<file path="config.mk">
export PLATFORM = asap7
export DESIGN_NAME = updown_counter_param
export DESIGN_NICKNAME = d
export VERILOG_FILES = /design/src/rtl/updown_pkg.sv /design/src/rtl/updown_next_calc.sv /design/src/rtl/updown_counter_param.sv
export SDC_FILE = /design/constraint.sdc
export NUM_CORES = 1
export LEC_CHECK = 0
export ABC_AREA = 0
export CAP_MARGIN = 20
export CORE_MARGIN = 1
export CORE_UTILIZATION = 38
export CORNER = BC
export DETAILED_ROUTE_END_ITERATION = 16
export DONT_BUFFER_PORTS = 1
export SETUP_SLACK_MARGIN = 50.0
export SLEW_MARGIN = 25
export SYNTH_ARGS = -nofsm -noshare
export SYNTH_HDL_FRONTEND = slang
export SYNTH_SLANG_ARGS = --single-unit
</file>
<file path="constraint.sdc">
# times in ps, capacitances in fF
create_clock -name clk -period 250 [get_ports clk]
set_input_delay 25 -clock clk [delete_from_list [all_inputs] [get_ports clk]]
set_output_delay 25 -clock clk [all_outputs]
set_load 5 [all_outputs]
</file>
<file path="src/rtl/updown_pkg.sv">
// Shared mode encodings for the parameterised up/down/bounce counter.
package updown_pkg;

  typedef enum logic [1:0] {
    MODE_UP     = 2'b00,
    MODE_DOWN   = 2'b01,
    MODE_BOUNCE = 2'b10,
    MODE_HOLD   = 2'b11
  } mode_t;

endpackage

</file>
<file path="src/rtl/updown_next_calc.sv">
// Combinational next-state calculation: next count, next direction and wrap pulse.
module updown_next_calc
  import updown_pkg::*;
#(
  parameter int unsigned WIDTH    = 8,
  parameter bit          SATURATE = 1'b0
) (
  input  logic [WIDTH-1:0] count,
  input  logic             dir,
  input  logic             load,
  input  logic [WIDTH-1:0] load_val,
  input  logic [WIDTH-1:0] limit,
  input  logic             enable,
  input  mode_t            mode,
  output logic [WIDTH-1:0] next_count,
  output logic             next_dir,
  output logic             next_wrap
);

  logic at_top;
  logic at_zero;
  logic above;

  assign at_top  = (count >= limit);
  assign at_zero = (count == '0);
  assign above   = (count > limit);

  always_comb begin
    next_count = count;
    next_dir   = dir;
    next_wrap  = 1'b0;
    if (load) begin
      next_count = (load_val > limit) ? limit : load_val;
    end else if (enable) begin
      case (mode)
        MODE_UP: begin
          next_dir = 1'b1;
          if (!at_top) begin
            next_count = count + WIDTH'(1);
          end else if (SATURATE) begin
            next_count = limit;
          end else begin
            next_count = '0;
            next_wrap  = 1'b1;
          end
        end
        MODE_DOWN: begin
          next_dir = 1'b0;
          if (at_zero) begin
            if (!SATURATE) begin
              next_count = limit;
              next_wrap  = 1'b1;
            end
          end else if (above) begin
            next_count = limit;
          end else begin
            next_count = count - WIDTH'(1);
          end
        end
        MODE_BOUNCE: begin
          // A zero limit leaves nowhere to bounce; pin at zero without reversing.
          if (limit == '0) begin
            next_count = '0;
          end else if (dir) begin
            if (!at_top) begin
              next_count = count + WIDTH'(1);
            end else begin
              next_count = limit - WIDTH'(1);
              next_dir   = 1'b0;
              next_wrap  = 1'b1;
            end
          end else if (at_zero) begin
            next_count = WIDTH'(1);
            next_dir   = 1'b1;
            next_wrap  = 1'b1;
          end else if (above) begin
            next_count = limit;
          end else begin
            next_count = count - WIDTH'(1);
          end
        end
        default: ;
      endcase
    end
  end

endmodule

</file>
<file path="src/rtl/updown_counter_param.sv">
// Parameterised up/down/bounce counter: state registers plus bound flags.
module updown_counter_param
  import updown_pkg::*;
#(
  parameter int unsigned WIDTH     = 8,
  parameter bit          SATURATE  = 1'b0,
  parameter int unsigned RESET_VAL = 0
) (
  input  logic             clk,
  input  logic             reset,
  input  logic             enable,
  input  logic             load,
  input  logic [WIDTH-1:0] load_val,
  input  logic [WIDTH-1:0] limit,
  input  logic [1:0]       mode,
  output logic [WIDTH-1:0] count,
  output logic             dir,
  output logic             at_max,
  output logic             at_min,
  output logic             wrap
);

  logic [WIDTH-1:0] next_count;
  logic             next_dir;
  logic             next_wrap;

  updown_next_calc #(
    .WIDTH    (WIDTH),
    .SATURATE (SATURATE)
  ) u_next (
    .count      (count),
    .dir        (dir),
    .load       (load),
    .load_val   (load_val),
    .limit      (limit),
    .enable     (enable),
    .mode       (mode_t'(mode)),
    .next_count (next_count),
    .next_dir   (next_dir),
    .next_wrap  (next_wrap)
  );

  always_ff @(posedge clk or negedge reset) begin
    if (!reset) begin
      count <= WIDTH'(RESET_VAL);
      dir   <= 1'b1;
      wrap  <= 1'b0;
    end else begin
      count <= next_count;
      dir   <= next_dir;
      wrap  <= next_wrap;
    end
  end

  // Bound flags follow limit combinationally so a lowered limit shows at once.
  assign at_max = (count >= limit);
  assign at_min = (count == '0);

endmodule
</file>
# Word-level counts from Yosys, hierarchy flattened
# Cells that the tools add are included.
# op_classes
n_addsub	3
n_mul	0
n_div	0
magnitude_cmp	3
eq_ne	3
shifts	0
n_mux	22
bitwise_logic	1
n_reduce_logical	8
# ops
cell	count
$mux W8	10
$pmux W8 S3	1
$gt A8 B8 Y1	2
$logic_not A8 Y1	2
$sub A8 B1 Y8 const B	2
$mux W1	9
$add A8 B1 Y8 const B	1
$ge A8 B8 Y1	1
$pmux W1 S3	2
$reduce_and A4 Y1	1
$reduce_bool A4 Y1	1
$reduce_bool A3 Y1	1
$eq A2 B1 Y1 const B	1
$eq A2 B2 Y1 const B	1
$logic_not A2 Y1	1
$ne A2 B2 Y1 const B	1
$reduce_and A2 Y1	1
$reduce_bool A2 Y1	1
$not A1 Y1	1
# totals
regBits	10
latchBits	0
mem_bits_rw	0
rom_bits	0
inputBits	22
output_inout_bits	12
mem_count	0

# Logic depth before layout (Yosys ltp)
# Gate-level depths: netlist of the first run.
# logic_depth
depth_word	8
ltp_mapped	11

# Modules after synthesis
# A second synthesis of the first run with hierarchy kept.
# hier_totals
cells_unflattened	248
area_unflattened_um2	28.416
# modules_own_cells
mod	n_inst	cells_each	area_each_um2
updown_next_calc	1	213	22.453
updown_counter_param	1	35	5.963

# Least setup slack after synthesis of the first run
# OpenSTA, ideal clock, no wires.
# synth_timing
path_type	register to register
from	reg count[7]
to	reg count[2]
arrival_ps	249.0
slack_ps	-13.7
stages_incl_launch_ff	12
n_path_buf	2
period_less_slack_ps	263.7
cell_sequence	DFFASRHQNx1 > BUFx3 > XNOR2x1 > OR5x2 > AO21x2 > AND2x4 > INVx2 > BUFx6f > OA211x2 > OA33x2 > OA21x2 > OR4x1
# synth_between
word_cells_on_any_way	13
# synth_rtl
element	line	rtl
start, declared	updown_counter_param.sv:16	output logic [WIDTH-1:0] count,
start signal, assigned	updown_counter_param.sv:45	count <= WIDTH'(RESET_VAL);
start signal, assigned	updown_counter_param.sv:49	count <= next_count;
$ge A8 B8 Y1 (*)	--	
via at_max	updown_counter_param.sv:18	output logic at_max,
$mux W8	updown_next_calc.sv:65	if (!at_top) begin
$mux W8	updown_next_calc.sv:64	end else if (dir) begin
$mux W8	updown_next_calc.sv:62	if (limit == '0) begin
$pmux W8 S3 (*)	updown_next_calc.sv:35	case (mode)
$mux W8 (*)	updown_next_calc.sv:34	end else if (enable) begin
$mux W8 (*)	updown_next_calc.sv:32	if (load) begin
# The timed path passes the listed nets; every way through them passes the cells marked *. The select of a mux whose other input is x is not followed.
# A chain may end at the register's enable or synchronous reset.

# Final worst setup path of the first run
# layout_timing
from	reg count[4]
to	reg count[0]
# layout_between
elab_chain_cells	8
word_cells_on_any_way	13
# layout_lines
element	line	rtl
$gt A8 B8 Y1	updown_next_calc.sv:26	assign above = (count > limit);
$mux W8	updown_next_calc.sv:54, updown_next_calc.sv:76	
$mux W8	updown_next_calc.sv:72	end else if (at_zero) begin
$mux W8	updown_next_calc.sv:64	
$mux W8	updown_next_calc.sv:62	
$pmux W8 S3 (*)	updown_next_calc.sv:35	
$mux W8 (*)	updown_next_calc.sv:34	
$mux W8 (*)	updown_next_calc.sv:32	
# Mark *: on every way between the ends. The rest lies on a longest branch, timed or not. The select of a mux whose other input is x is not followed.

==> flow_metrics.tcl, run 1 <==
set metrics [dict create \
    status "finished, violations left" \
    tns_ps -34.4 \
    syn_area_sq_um 29.5 \
    drv_cap 0 \
    cts.reportedPaths.clkPinSlew_ps 19 \
    track_usage_pct 9.15 \
    m3_usage_pct 18.4 \
    ys_seq_elements 10 \
    syn2layout_area_growth_pct 17.1 \
    cts-root-buf "BUFx2" \
    relSlewSlack_pct 72.0 \
    diodes 0 \
    numCtsBuffers 3 \
    dieWidth_um 10.8 \
    routed_wl_um 863 \
    failed_checks "setup timing" \
    synth_area_leader_cell "DFFASRHQNx1" \
    setup_viol 8 \
    gr-max-usage-layer "M2" \
    vias_per_cell 7.85 \
    grt_max_degree 18 \
    gp_congestion 0.599 \
    placed_cells_incl_taps 348 \
    cp-end-kind "flop" \
    clkSinkCount 10 \
    crit_type "reg -> reg" \
    gr-usage-m2_pct 20.7 \
    grt_pass1_vias 2538 \
    final_cell_count_no_fill 366 \
    post-route-drc-count 0 \
    fmax_ghz 3.86 \
    slew_viol_final 0 \
    timing.final.ws_setup_ps -9.07 \
    ant_nets 0 \
    cts_tree "done" \
    worstMarginPinSlew_ps 89.5 \
    synth_area_leaders "DFFASRHQNx1 (13%), OR3x1 (8.0%), XNOR2x2 (7.1%), AND3x1 (6.5%), AO21x1 (6.2%)" \
    vias 2872 \
    ys_warn_count 1 \
    drt_iter0_markers 114 \
    initial_core_util_pct 39.0 \
    yosys.area.top_type_share_pct 12.9 \
    dieArea_sq_um 117 \
    cp.arrival_ps 289 \
    worst_clock_skew_ps 1.98 \
    cp-start-kind "flop" \
    grt_first_pass_wirelength_um 1310 \
    path_max_fanout 6 \
    power_density_nw_per_um2 15900 \
    ys_seq_area_share_pct 12.9 \
    cp_cell_sequence "XNOR2x1, OR5x2, OR3x2, OA211x2, AO21x1, AO32x1, AO221x1, OR3x1" \
    fin_crit_ps 259 \
    worst_ep_required_time_ps 280 \
    min_path_type "in -> reg" \
    avgSynthCellArea_sq_um 0.111 \
    synth_cells 265 \
    period_share_pct 104 \
    io_buffers 0 \
    ir_worst_vdd_uv 4050 \
    nets 325 \
    first_pass_iters 4 \
    io_pins 34 \
    netlist-cell-type-count 41 \
    slowest_delay_ps 49 \
    final_hold_viol_count 0 \
    core_area_sq_um 75.6 \
    grt_overflow 0 \
    rsz0062_at_grt "yes" \
    drive_gt1_share_pct 43.0 \
    num_rows 32 \
    hold_ws_ps 4.88 \
    cts_max_level 1 \
    cts_buffer_depth 2 \
    clock_latency_ps 31 \
    dp.final_hpwl_um 653 \
    slowest_stage "DFFASRHQNx1" \
    grtUsagem4_pct 2.42 \
    wire_per_inst_um 2.36 \
    p_leak_nw 23.1 \
    die_y_um 10.8 \
]
## state kept, by name, summed over array words and instances, names as in the netlist
signal,count
count,8
dir,1
wrap,1
## synthesized netlist by cell type
library cell and count:
AND2x4 1, AOI21x1 5, OR4x1 4, NOR2x1 7, XNOR2x2 13, BUFx2 13
AO21x1 21, XNOR2x1 3, AO21x2 1, BUFx6f 2, OR5x2 1, OR3x1 27
OAI22x1 1, OA21x2 11, OA31x2 2, AOI22x1 2, AO22x1 3, BUFx4f 2
AO221x1 7, OA33x2 1, AND2x2 12, OR3x2 1, AO32x1 14, INVx2 1
OAI21x1 4, MAJx2 4, AND5x1 1, OA22x2 2, AO31x2 3, NAND2x1 4
XOR2x2 1, AND3x1 22, NOR3x1 1, OR5x1 1, INVx1 26, TIEHIx1 1
BUFx3 6, OR2x2 7, OA211x2 12, DFFASRHQNx1 10, AND4x1 5
## worst paths after layout
kind / startpoint / endpoint / slack, ps / cells after the start
hold reg to reg: dir / dir / 46 / 1
setup reg to reg: count[4] / count[0] / -9 / 8
setup / recovery: count[4] / count[0] / -9 / 8
max in group asynchronous: reset / dir / 221 / 2
hold / removal: limit[6] / count[6] / 5 / 2
min in group asynchronous: reset / count[2] / 6 / 2
## kinds of logic (layout without fill, tap and decap cells)
family / Yosys count / in the layout / share of synthesized area (%)
buffers and inverters: 50 / 77 / 10.8
AO/OA/AOI/OAI: 89 / 89 / 35.8
flip-flops: 10 / 10 / 12.9
adder cells (fa/ha/maj): 4 / 4 / 1.78
AND/OR/NAND/NOR: 94 / 95 / 29.2
other: 1 / 10 / 0.148
XOR/XNOR: 17 / 17 / 9.39
## per-layer routing
metal  vias up  wire length (um)
M1        1045                 -
M2        1552               300
M6           0                 0
M5           0                39
M4          31               119
M7           -                 0
M3         244               405
## layout make-up
class / count / area, sq um
clock buffer: 4 / 0.394
fill: 424 / 41.0
inverter: 27 / 1.27
multi-input combinational: 205 / 22.7
sequential: 10 / 3.79
tap: 64 / 1.87
tie: 10 / 0.437
timing repair buffer: 45 / 3.99
timing repair inverter: 1 / 0.0583
## through the flow
step / instance area [sq um] / total power [mW] / worst slack, ps / util (%)
after floorplan: 30.3 / 0.413 / -10.7 / -
after global routing: 34.5 / 0.566 / -14.3 / 45.7
after global placement: 32.7 / 0.462 / -12.9 / 43.3
final: 34.5 / 0.550 / -9.07 / 45.7
after CTS: 34.1 / 0.542 / -8.09 / 45.2
after detailed placement: 32.7 / 0.463 / -15.4 / 43.3
## cell usage in the layout, fill, tap and decap left out, drive strengths merged
master / Yosys / routed
BUF: 23 / 49
OR3: 28 / 28
INV: 27 / 28
AND3: 22 / 22
AO21: 22 / 22
XNOR2: 16 / 16
AO32: 14 / 14
AND2: 13 / 14
OA211: 12 / 12
OA21: 11 / 11
DFFASRHQN: 10 / 10
TIEHI: 1 / 10
NOR2: 7 / 7
OR2: 7 / 7
AO221: 7 / 7
AOI21: 5 / 5
AND4: 5 / 5
MAJ: 4 / 4
OR4: 4 / 4
OAI21: 4 / 4
NAND2: 4 / 4
AO31: 3 / 3
AO22: 3 / 3
AOI22: 2 / 2
OA31: 2 / 2
OA22: 2 / 2
OR5: 2 / 2
AND5: 1 / 1
NOR3: 1 / 1
OA33: 1 / 1
XOR2: 1 / 1
OAI22: 1 / 1
## where the power goes
| group | leakage, nW | switching [mW] | internal (mW) |
|---|---|---|---|
| Clock | 0.283 | 0.0268 | 0.0341 |
| Sequential | 1.13 | 0.0108 | 0.0627 |
| Combinational | 21.7 | 0.198 | 0.218 |
## worst max-delay path, delay by kind of cell, from the launching register on
family	cells	cell delay (ps)
compound gates	4	92
xor+xnor	1	19
simple gates	3	96
flops	1	49
## what timing repair did
action / 4_1_cts / 5_1_grt
pin swaps: 11 / 4
endpoints found under the hold margin: 10 / 0
hold buffers: 2 / 0
cloned: 2 / 0
resized for setup: 8 / 2
setup buffers: 6 / 4
endpoints found under the setup margin: 12 / 12
Note: power is estimated with default switching activity, not from simulation.
==> inputs of run 2 (changes only) <==
--- a/config.mk
+++ b/config.mk
@@ -16,4 +16,6 @@
 export SLEW_MARGIN = 25
 export SYNTH_ARGS = -nofsm -noshare
 export SYNTH_HDL_FRONTEND = slang
+export SYNTH_HIERARCHICAL = 1
+export SYNTH_MINIMUM_KEEP_SIZE = 0
 export SYNTH_SLANG_ARGS = --single-unit
==> run 2 against run 1 <==
  * The flow still finishes with violations (setup timing)
  * Critical endpoint is now count[4]
  * First-iteration DRC count is 38% lower
  * Via count is 6.6% lower
  * Wire length is 12% lower
  * Synthesized cell count is 6.4% lower
  * Largest power group unchanged
  * Critical path depth is 2 higher
  * Register-to-register slack worse by 4 ps
==> flow_metrics.tcl, run 2 <==
set metrics [dict create \
    status "finished, violations left" \
    failed_checks "setup timing" \
    placed_cells_incl_taps 342 \
    wire_per_inst_um 2.13 \
    timing.final.ws_setup_ps -13.1 \
    period_share_pct 105 \
    synth_area_leaders "DFFASRHQNx1 (13%), XNOR2x2 (9.0%), AO21x1 (8.0%), OA21x2 (7.5%), AND3x1 (7.4%)" \
    synthArstFlopShare_pct 100 \
    ys.flop_type "DFFASRHQNx1" \
    reg2reg_from "count[2]" \
    grt_pass1_vias 2446 \
    gp_congestion 0.579 \
    final_cell_count_no_fill 358 \
    cp-end-kind "flop" \
    vias_per_cell 7.49 \
    routed_wl_um 763 \
    path_max_fanout 5 \
    p_seq_share_pct 14.4 \
    netlist-cell-type-count 42 \
    vias 2683 \
    p_int_uw 275 \
    avgSynthCellArea_sq_um 0.115 \
    final_cell_mix "BUFx3 (38), AO21x1 (25), AND3x1 (24)" \
    fmax_ghz 3.80 \
    syn_area_sq_um 28.4 \
    tns_ps -74.9 \
    dp.final_hpwl_um 599 \
    layout_commonest_cell "BUFx3" \
    core_area_sq_um 71.9 \
    cts-root-buf "BUFx2" \
    p_leak_nw 21.5 \
    cp-startpoint "count[2]" \
    setup_viol 9 \
    numCtsBuffers 3 \
    syn2layout_area_growth_pct 20.4 \
    worstMarginPinSlew_ps 59.5 \
    grt_max_degree 16 \
    pwr-share-comb_pct 73.2 \
    cp.arrival_ps 290 \
    ys_warn_count 33 \
    critPathCapture "count[4]" \
    ys_top_cells_by_count "INVx1 (27), AO21x1 (26), AND3x1 (24), OA21x2 (21), AND2x2 (19)" \
    fillers 393 \
    synth_cells 248 \
    clock_latency_ps 30 \
    cts_buffer_depth 2 \
    grt_overflow 0 \
    drive_gt1_share_pct 53.4 \
    num_rows 31 \
    slew_viol_final 0 \
    r2r_cells 10 \
    io_pins 34 \
    clkSinkCount 10 \
    drv_cap 0 \
    cts_tree "done" \
    drt_iter0_markers 71 \
    switchingPower_uw 179 \
    min_path_type "in -> reg" \
    p_sw_share_pct 39.4 \
    yosys.area.top_type_share_pct 13.3 \
    cts.reportedPaths.clkPinSlew_ps 16 \
    relSlewSlack_pct 81.4 \
    cp-start-kind "flop" \
    first_pass_iters 4 \
    rsz0062_at_grt "yes" \
    r2r_slack_ps -13 \
    largestRegisters "count x8, dir x1, wrap x1" \
    worst_clock_skew_ps 1.75 \
    cts_max_level 1 \
    p_clk_share_pct 12.5 \
    ir_worst_vdd_uv 2690 \
    synth_area_leader_cell "DFFASRHQNx1" \
    initial_core_util_pct 39.5 \
    final_hold_viol_count 0 \
    dieArea_sq_um 113 \
    synthMostInstantiatedCell "INVx1" \
    diodes 0 \
    multiInputGateArea_sq_um 21.9 \
    ant_nets 0 \
    ys_seq_area_share_pct 13.3 \
    die_y_um 10.6 \
    post-route-drc-count 0 \
    grt_first_pass_wirelength_um 1170 \
    io_buffers 0 \
    nets 319 \
    ys_seq_elements 10 \
    largest_reg_flops 8 \
    track_usage_pct 8.04 \
    worst_ep_required_time_ps 277 \
    seq_area_sq_um 3.79 \
    crit_type "reg -> reg" \
    top_register "count" \
    r2r-end "count[4]" \
    dieWidth_um 10.6 \
    fin_crit_ps 263 \
    power_density_nw_per_um2 13300 \
]
run 2: cell type report:
cell class              instances  area share, %
clock buffers                   4           1.15
inverters                      28           3.96
repair buffers                 50           13.3
well taps                      62           5.29
tie cells                      10           1.28
multi-input cells             194           63.9
flip-flops and latches         10           11.1
run 2: stage by stage:
stage	total power [mW]	utilization (%)	hold WS, ps	instance area (sq um)	worst slack [ps]
floorplan	0.325	-	-0.792	29.1	-32.5
global placement	0.380	45.5	5.35	32.7	-9.37
detailed placement	0.381	45.5	5.64	32.7	-10.3
CTS	0.446	47.1	0.00295	33.9	-9.84
global route	0.466	47.6	4.10	34.2	-17.3
finish	0.454	47.6	4.48	34.2	-13.1
run 2: worst min-delay path by stage:
| stage | startpoint | to | slack [ps] | depth (start not counted) |
|---|---|---|---|---|
| after CTS | load | count[7] | 0.003 | 1 |
| final | mode[0] | dir | 4 | 2 |
| after global placement | reset | dir | 5 | 0 |
| after global routing | mode[0] | dir | 4 | 2 |
| after detailed placement | reset | dir | 6 | 0 |
| after floorplan | reset | dir | -0.8 | 0 |
run 2: layer usage:
layer  vias to the layer above  routed length, um  global-route usage, %
M4                          32                 78                   1.80
M7                           -                  0                      0
M3                         192                380                   17.6
M2                        1465                265                   16.5
M1                         994                  -                      -
M6                           0                  0                      0
M5                           0                 39                   2.74
run 2: worst max-delay path: stages (launching register included):
cell	delay, ps
DFFASRHQNx1	47
INVx2	9
BUFx6f	14
OR4x1	31
OR3x1	25
OR3x2	33
INVx5	10
AOI211x1	16
AO21x1	24
AO221x2	26
AO221x1	22
run 2: kinds of logic (layout without fill, tap and decap cells):
group,count (synthesis),count (layout),share of synthesized area (%)
buf+inv,43,82,9.90
fa+ha+maj,4,4,1.85
xor+xnor,21,21,11.9
compound gates,93,93,38.3
simple gates,76,76,24.6
flops,10,10,13.3
other cells,1,10,0.154
run 2: what timing repair did:
| item | in CTS | in global routing |
|---|---|---|
| pin swaps | 12 | 6 |
| resized for setup | 2 | 2 |
| endpoints found under the hold margin | 13 | 1 |
| endpoints found under the setup margin | 10 | 11 |
| gates cloned | 1 | 0 |
| hold buffers | 6 | 1 |
| setup buffers | 2 | 2 |
run 2: power by group through the flow:
stage / clock network [mW] / logic [mW] / registers [mW]
after floorplan: 0 / 0.255 / 0.0691
final: 0.0565 / 0.332 / 0.0653
after global placement: 0 / 0.314 / 0.0665
after CTS: 0.0560 / 0.325 / 0.0653
after detailed placement: 0 / 0.314 / 0.0664
after global routing: 0.0579 / 0.343 / 0.0658
